[src/rtl/fir_pkg.sv]
// Shared state encoding, default width and index-width helper for the FIR sequencer slice.
package fir_pkg;

  localparam int FIR_N = 16;

  typedef enum logic [2:0] {
    ST_IDLE,
    ST_SETTLE,
    ST_CAPTURE,
    ST_OUTPUT,
    ST_FLUSH
  } fir_seq_state_t;

  // Bits needed to hold any value 0..n, so an index equal to n (out of range) stays expressible.
  function automatic int fir_clog2(input int n);
    return (n < 1) ? 1 : $clog2(n + 1);
  endfunction

endpackage

[src/rtl/fir_coeff_bank.sv]
// Shadow/active coefficient banks: shadow written any time, copied to active on i_apply.
// Active values only move on i_apply, so the chain sees stable coefficients between commits.
module fir_coeff_bank
  import fir_pkg::*;
#(
  parameter int N    = FIR_N,
  parameter int TAPS = 8
) (
  input  logic                        clk,
  input  logic                        rst,
  input  logic                        i_wr,
  input  logic [fir_clog2(TAPS)-1:0]  i_addr,
  input  logic [N-1:0]                i_data,
  input  logic                        i_commit,
  input  logic                        i_apply,
  output logic                        o_pending,
  output logic                        o_pending_nxt,
  output logic [TAPS*N-1:0]           o_chain_b
);

  logic r_pending;
  logic w_wr_ok;

  assign w_wr_ok       = i_wr && (int'(i_addr) < TAPS);
  // A commit arriving during the apply cycle is merged: the copy already sees this cycle's write.
  assign o_pending_nxt = (r_pending || i_commit) && !i_apply;
  assign o_pending     = r_pending;

  always_ff @(posedge clk or negedge rst) begin
    if (!rst) r_pending <= 1'b0;
    else      r_pending <= o_pending_nxt;
  end

  for (genvar k = 0; k < TAPS; k++) begin : g_tap
    logic         w_hit;
    logic [N-1:0] r_shadow;
    logic [N-1:0] r_active;

    assign w_hit = w_wr_ok && (int'(i_addr) == k);

    always_ff @(posedge clk or negedge rst) begin
      if (!rst) begin
        r_shadow <= '0;
        r_active <= '0;
      end else begin
        if (w_hit)   r_shadow <= i_data;
        if (i_apply) r_active <= w_hit ? i_data : r_shadow;
      end
    end

    assign o_chain_b[k*N +: N] = r_active;
  end

endmodule

[src/rtl/fir_sequencer.sv]
// Sequences a tapped-delay FIR chain: accept sample, settle, capture sum, hold result until m_ready.
// Accept to m_valid is SETTLE+2 cycles; s_ready drops while busy or a commit/flush is pending.
module fir_sequencer
  import fir_pkg::*;
#(
  parameter int N      = FIR_N,
  parameter int TAPS   = 8,
  parameter int SETTLE = 1
) (
  input  logic                        clk,
  input  logic                        rst,
  input  logic                        s_valid,
  output logic                        s_ready,
  input  logic [N-1:0]                s_data,
  output logic                        m_valid,
  input  logic                        m_ready,
  output logic [N-1:0]                m_data,
  input  logic                        coef_wr,
  input  logic [fir_clog2(TAPS)-1:0]  coef_addr,
  input  logic [N-1:0]                coef_data,
  input  logic                        coef_commit,
  output logic                        coef_pending,
  input  logic                        flush,
  output logic [N-1:0]                chain_x,
  output logic                        chain_ena,
  output logic [TAPS*N-1:0]           chain_b,
  input  logic [N-1:0]                chain_y
);

  localparam int CW = fir_clog2((SETTLE > TAPS) ? SETTLE : TAPS);

  fir_seq_state_t r_state;
  logic [CW-1:0]  r_cnt;
  logic [N-1:0]   r_chain_x;
  logic [N-1:0]   r_m_data;
  logic           r_chain_ena;
  logic           r_m_valid;
  logic           r_s_ready;
  logic           r_flush_pend;

  logic w_pending;
  logic w_pending_nxt;
  logic w_idle;
  logic w_apply;
  logic w_flush_start;
  logic w_accept;
  logic w_flush_pend_nxt;
  logic w_idle_rdy;

  // IDLE priority: pending commit, then pending flush, then a new sample.
  assign w_idle           = (r_state == ST_IDLE);
  assign w_apply          = w_idle && w_pending;
  assign w_flush_start    = w_idle && !w_pending && r_flush_pend;
  assign w_accept         = w_idle && !w_pending && !r_flush_pend && r_s_ready && s_valid;
  assign w_flush_pend_nxt = (r_flush_pend || flush) && !w_flush_start;
  assign w_idle_rdy       = !w_pending_nxt && !w_flush_pend_nxt;

  fir_coeff_bank #(
    .N    (N),
    .TAPS (TAPS)
  ) u_bank (
    .clk           (clk),
    .rst           (rst),
    .i_wr          (coef_wr),
    .i_addr        (coef_addr),
    .i_data        (coef_data),
    .i_commit      (coef_commit),
    .i_apply       (w_apply),
    .o_pending     (w_pending),
    .o_pending_nxt (w_pending_nxt),
    .o_chain_b     (chain_b)
  );

  always_ff @(posedge clk or negedge rst) begin
    if (!rst) begin
      r_state      <= ST_IDLE;
      r_cnt        <= '0;
      r_chain_x    <= '0;
      r_m_data     <= '0;
      r_chain_ena  <= 1'b0;
      r_m_valid    <= 1'b0;
      r_s_ready    <= 1'b0;
      r_flush_pend <= 1'b0;
    end else begin
      r_flush_pend <= w_flush_pend_nxt;
      case (r_state)
        ST_IDLE: begin
          if (w_flush_start) begin
            r_state     <= ST_FLUSH;
            r_chain_x   <= '0;
            r_chain_ena <= 1'b1;
            r_cnt       <= CW'(TAPS - 1);
            r_s_ready   <= 1'b0;
          end else if (w_accept) begin
            r_state   <= ST_SETTLE;
            r_chain_x <= s_data;
            r_cnt     <= CW'(SETTLE - 1);
            r_s_ready <= 1'b0;
          end else begin
            r_s_ready <= w_idle_rdy;
          end
        end
        ST_SETTLE: begin
          if (r_cnt == '0) begin
            r_state     <= ST_CAPTURE;
            r_chain_ena <= 1'b1;
          end else begin
            r_cnt <= r_cnt - CW'(1);
          end
        end
        ST_CAPTURE: begin
          // Sum is sampled on the same edge that shifts the chain.
          r_state     <= ST_OUTPUT;
          r_chain_ena <= 1'b0;
          r_m_data    <= chain_y;
          r_m_valid   <= 1'b1;
        end
        ST_OUTPUT: begin
          if (m_ready) begin
            r_state   <= ST_IDLE;
            r_m_valid <= 1'b0;
            r_s_ready <= w_idle_rdy;
          end
        end
        ST_FLUSH: begin
          if (r_cnt == '0) begin
            r_state     <= ST_IDLE;
            r_chain_ena <= 1'b0;
            r_s_ready   <= w_idle_rdy;
          end else begin
            r_cnt <= r_cnt - CW'(1);
          end
        end
        default: r_state <= ST_IDLE;
      endcase
    end
  end

  assign s_ready      = r_s_ready;
  assign m_valid      = r_m_valid;
  assign m_data       = r_m_data;
  assign chain_x      = r_chain_x;
  assign chain_ena    = r_chain_ena;
  assign coef_pending = w_pending;

endmodule

[config.mk]
export PLATFORM = ihp-sg13g2
export DESIGN_NAME = fir_sequencer
export DESIGN_NICKNAME = d
export VERILOG_FILES = /design/src/rtl/fir_pkg.sv /design/src/rtl/fir_coeff_bank.sv /design/src/rtl/fir_sequencer.sv
export SDC_FILE = /design/constraint.sdc
export NUM_CORES = 1
export LEC_CHECK = 0
export BUFFER_PORTS_ARGS = -buffer_cell sg13g2_buf_4
export CORE_MARGIN = 22
export CORE_UTILIZATION = 60
export CTS_CLUSTER_DIAMETER = 30
export DETAILED_ROUTE_END_ITERATION = 8
export PLACE_DENSITY = 0.84
export SLEW_MARGIN = 20
export SYNTH_ARGS = -nofsm -noshare
export SYNTH_HDL_FRONTEND = slang
export SYNTH_SLANG_ARGS = --single-unit
export TNS_END_PERCENT = 50
[constraint.sdc]
create_clock -name clk -period 1.9 [get_ports clk]
set_input_delay 0.19 -clock clk [delete_from_list [all_inputs] [get_ports clk]]
set_output_delay 0.19 -clock clk [all_outputs]
set_load 0.01 [all_outputs]
-- Word level (Yosys, flattened, before mapping)
Cells that the tools add are included.
- flip-flop bits (word level): 300
- output and inout bits: 164
- input port bits: 59
- eq/ne operators: 17
- reductions and logical operators: 41
- magnitude comparators: 1
- muxes and demuxes: 31
- $add $sub $neg: 1
- operator list (cell ; number):
    $mux 16 ; 10
    $logic_and 1x1->1 ; 18
    $eq 4x4->1 const B ; 4
    $mux 3 ; 5
    $pmux 3 s5 ; 1
    $mux 4 ; 3
    $eq 4x3->1 const B ; 2
    $logic_not 4->1 ; 2
    $mux 1 ; 8
    $ne 2x2->1 const B ; 4
    $pmux 4 s2 ; 1
    $reduce_and 4->1 ; 2
    $eq 3x2->1 const B ; 2
    $logic_not 1->1 ; 6
    $reduce_and 3->1 ; 2
    $reduce_bool 2->1 ; 3
    $eq 4x2->1 const B ; 1
    $lt 4x4->1 const B ; 1
    $pmux 1 s4 ; 1
    $reduce_and 2->1 ; 2
    $reduce_bool 4->1 ; 1
    $sub 4x1->4 const B ; 1
    $eq 3x1->1 const B ; 1
    $eq 3x3->1 const B ; 1
    8 further kinds ; 9

-- Logic depth before layout (Yosys ltp)
- depth in word-level cells: 10
- gate-level depth with buffers: 8
- gate-level depth less buffers: 4

-- By module
From an unflattened synthesis, not the netlist that was laid out.
- cell total of the unflattened synthesis: 1422
- area, all modules: 27028.4 sq um
- by module, submodules not included (module ; cells each ; area an instance (sq um) ; sequential area each (sq um) ; instances):
    fir_coeff_bank ; 1233 ; 23390.6 ; 12590.1 ; 1
    fir_sequencer ; 189 ; 3637.8 ; 2106.5 ; 1

-- Least setup slack after synthesis
No wires, ideal clock.
- path kind: input to register
- start point: input port coef_addr[3]
- end point: register u_bank.g_tap[1].r_active[10]
- required time: 1.778 ns
- slack: 0.835 ns
- setup time: 0.122 ns
- arrival: 0.943 ns
- path buffers: 2
- cell stages on the path: 6
- path through: nand2b_1 nor3_1 buf_4 buf_8 mux2_2 mux2_1
- cells in the longest elaborated chain, start to end: 4
- elaborated cells on any way between the ends: 5
- those cells by class: 1 x order compare; 1 x eq/ne; 1 x mux; 2 x reduce/logical
- ends and longest elaborated chain (element ; line ; RTL):
    start, declared ; fir_sequencer.sv:19 ; input logic [fir_clog2(TAPS)-1:0] coef_addr,
    $lt 4x4->1 ; fir_coeff_bank.sv:24 ; assign w_wr_ok = i_wr && (int'(i_addr) < TAPS);
    $logic_and 1x1->1 ; fir_coeff_bank.sv:24 ;
    $logic_and 1x1->1 (*) ; fir_coeff_bank.sv:39 ; assign w_hit = w_wr_ok && (int'(i_addr) == k);
    $mux 16 (*) ; -- ;
    end signal, assigned ; fir_coeff_bank.sv:47 ; if (i_apply) r_active <= w_hit ? i_data : r_shadow;
    end, declared ; fir_coeff_bank.sv:37 ; logic [N-1:0] r_active;
Mark *: on every way between the ends. The rest lies on a longest branch, timed or not.
A chain may end at the register's enable or synchronous reset.

-- Final worst setup path
- start point: register r_state[0]
- end point: register u_bank.g_tap[4].r_active[9]
- cells in the longest elaborated chain, start to end: 2
- ends and longest elaborated chain (element ; line ; RTL):
    start, declared ; fir_sequencer.sv:32 ; fir_seq_state_t r_state;
    start signal, assigned ; fir_sequencer.sv:76 ; r_state <= ST_IDLE;
    start signal, assigned ; fir_sequencer.sv:89 ; r_state <= ST_FLUSH;
    start signal, assigned ; fir_sequencer.sv:95 ; r_state <= ST_SETTLE;
    $logic_not 3->1 ; fir_sequencer.sv:51 ; assign w_idle = (r_state == ST_IDLE);
    $logic_and 1x1->1 ; fir_sequencer.sv:52 ; assign w_apply = w_idle && w_pending;
    end signal, assigned ; fir_coeff_bank.sv:47 ;
    end, declared ; fir_coeff_bank.sv:37 ;
Every way passes these cells.

==> key figures <==
Setup path
  • Max Fanout on Critical Path: 8
  • CP max stage cell: dfrbpq_1
  • Cell family with most CP delay: buffers and inverters
  • Arrival time worst endpoint: between 1.5 and 2 ns
  • Critical path cell sequence: nor3_2 -> nand2_2 -> buf_2 -> buf_1 -> buf_1 -> mux2_1
  • Critical path class: reg -> reg
  • CP most frequent cell: buf_1
  • CP Capture Type: flop
  • Startpoint Class: flop
  • Max stage delay on crit path: between 0.2 and 0.25 ns
  • Worst Path Buf+Inv: 3
  • CP required: 2.17 ns

Pwr
  • Clk pwr share: 36.7%
  • Internal: 0.0233 W
  • Sw power: ~0.0062 W
  • Pwr dens: between 900 and 1000 nW/um2
  • Sw Ratio: about a fifth
  • Final Total Pwr: 0.0294 W
  • Peak supply drop: 8.19 mV
  • Pleak: roughly 730 nW
  • Seq pwr share: 42.8%
  • Combinational fraction of design power: just over 20%

Finish
  • Area added between synthesis and finish: 37.7%
  • Diode count: 0
  • Post-layout util: between 80% and 90%
  • Nets: 1226
  • Fraction of layout cells with a size suffix above 1: 35.3%
  • Fin cells: approximately 1200

Global routing
  • Metal2 Resource Use GR: between 30% and 40%
  • Grt total ovfl: 0
  • GR Layer Usage Metal3: 15.7%
  • First-pass GRT wire length: 69700 um
  • GRT Max-Usage Layer: Metal2
  • Largest net degree at the start of global routing: 17
  • Via count of the first global-routing pass: 8531
  • Gr usage total: 11.2%
  • Metal4 GRT Util: less than 1%
  • Initial antenna violation count: 0

Timing
  • Max frequency: 677 MHz
  • Fin Clk Skew: 0.00690 ns
  • Setup_tns: 0 ns
  • Final Critical Period: 1.48 ns
  • Slew Limit Fails: 0
  • RSZ-0062 raised after global routing: no
  • Fin. Hold Viols: 0
  • Worst hold margin: 0.0418 ns
  • Post-route clock period utilization: 77.8%
  • Max_slew headroom: 80.6%
  • Max-fanout violation count: 1
  • Least-Margin Pin Slew: between 0.4 and 0.5 ns
  • # setup viols final: 0

Die
  • Die Ht: 236 um
  • N_taps: 0
  • Row count: 50
  • Initial Utilization: ~61%
  • Floorplan core area: 36300 um2
  • Die area: 55900 um2
  • IO Count: approximately 220
  • Die width: 236 um

Yosys
  • Largest cells by area after synthesis: dfrbpq_1, mux2_1, mux2_2
  • Post-synthesis cell count: around 770
  • Count leader, synth: dfrbpq_1
  • Yosys Warn Count: 1
  • Post-synth design cell area: 22200 um2
  • Post-synth top cells: dfrbpq_1, mux2_1, mux2_2, nand2_1, a21oi_1
  • Distinct cells, synth: 31
  • Syn Nets: 824
  • Most used flip-flop cell after synthesis: dfrbpq_1
  • Synth area leader: dfrbpq_1
  • Synthesized flop and latch total: 300
  • Share of the synthesized area in the top cell type: 66.1%
  • Seq/Total Area, Yosys: 66.1%
  • Post-Syn Area per Cell: 29.1 um2

Clocking
  • # clock sinks: 300
  • Root Driver: buf_8
  • Clock tree from TritonCTS: done
  • Clock Path Buffers: 3
  • Clock slew at reported path FFs: 0.02 ns
  • TritonCTS Buffers: between 80 and 90
  • H-tree level count: 4
  • Later-pin clock latency in the skew report: 0.40 ns

Detailed routing
  • # DRC: 0
  • Vias per cell: 6.32
  • Router iterations before antenna repair: 4
  • WL final: 47100 um
  • Wire per inst: 38.5 um
  • Initial DRC Count: 351
  • Via count: ~7700
  • Routed Antenna Nets: 0

Placed design
  • Count of buffers from port buffering: 222
  • DP Wirelength: 30800 um
  • Placed cell count: 1044
  • Routability cong.: 0.545

Flow run
  • Max_cap viols: 0

Min path
  • Min-delay worst type: in -> reg

Status
  • Failing checks: fanout limit
  • Run status: finished, violations left
==> final timing paths <==
check,start,end,slack (ns),depth (start not counted)
worst max-delay path,r_state[0],u_bank.g_tap[4].r_active[9],0.42,6
worst min-delay path,coef_data[15],u_bank.g_tap[4].r_shadow[15],0.04,2
worst max register to register,r_state[0],u_bank.g_tap[4].r_active[9],0.42,6
worst min register to register,r_cnt[3],r_cnt[3],0.29,2
max in group asynchronous,rst,u_bank.g_tap[1].r_active[8],0.81,5
min in group asynchronous,rst,chain_x[9],0.39,2
==> power groups by stage <==
stage | registers [W] | logic [W] | clock network (W)
finish | 0.0126 | 0.00603 | 0.0108
global placement | 0.0126 | 0.00573 | 0
global route | 0.0128 | 0.00647 | 0.0111
detailed placement | 0.0126 | 0.00590 | 0
floorplan | 0.0126 | 0.00366 | 0
CTS | 0.0126 | 0.00605 | 0.0108
==> cells by family after synthesis <==
group,after synthesis,synth area share [%]
xor gates and xnor gates,1,0.0653
and+or+nand+nor,87,3.42
AOI/OAI and AO/OA,38,1.64
muxes,274,22.9
buffers and inverters,65,5.89
DFF,300,66.1
==> registers in the layout, summed over array words and instances, names as in the netlist <==
name	cells
u_bank.g_tap.r_active	128
m_data	16
chain_ena	1
m_valid	1
r_state	3
u_bank.o_pending	1
u_bank.g_tap.r_shadow	128
s_ready	1
r_flush_pend	1
r_cnt	4
chain_x	16
==> per-layer routing <==
| layer | wire, um | vias to the layer above |
|---|---|---|
| Metal5 | 0 | - |
| Metal4 | 1600 | 0 |
| Metal3 | 18600 | 158 |
| Metal2 | 26900 | 3773 |
| Metal1 | - | 3786 |
==> placed cells by master, fill, tap and decap left out, types with 3 or more instances in the layout <==
cell type / count
nor2_1: 10
mux2_1: 214
buf_4: 227
buf_16: 98
dfrbpq_1: 300
buf_1: 102
nand2b_1: 6
or2_1: 4
a22oi_1: 6
inv_1: 20
inv_4: 6
nor3_1: 5
inv_2: 15
mux2_2: 60
o21ai_1: 8
a21oi_1: 22
and2_1: 3
dlygate4sd3_1: 35
buf_2: 7
nand3_1: 3
buf_8: 12
nand2_1: 43
==> through the flow <==
stage	instance area (um2)	worst slack, ns
after CTS	30600	0.444
final	30600	0.422
after floorplan	22200	0.835
after detailed placement	25100	0.373
after global routing	30600	0.354
after global placement	25100	0.397
==> cell type report <==
type | count | area (um2)
Clock buffer | 108 | 4680
Timing Repair Buffer | 373 | 4720
Sequential cell | 300 | 14700
Multi-Input combinational cell | 400 | 6220
Clock inverter | 35 | 250
Fill cell | 1000 | 5690
Inverter | 6 | 32.7
==> what timing repair did <==
item                      4_1_cts  5_1_grt
hold buffers                   34        1
setup buffers                   0        0
hold endpoints to repair       34        1
resized for setup               0        0
Power figures use the tool's default switching activity.
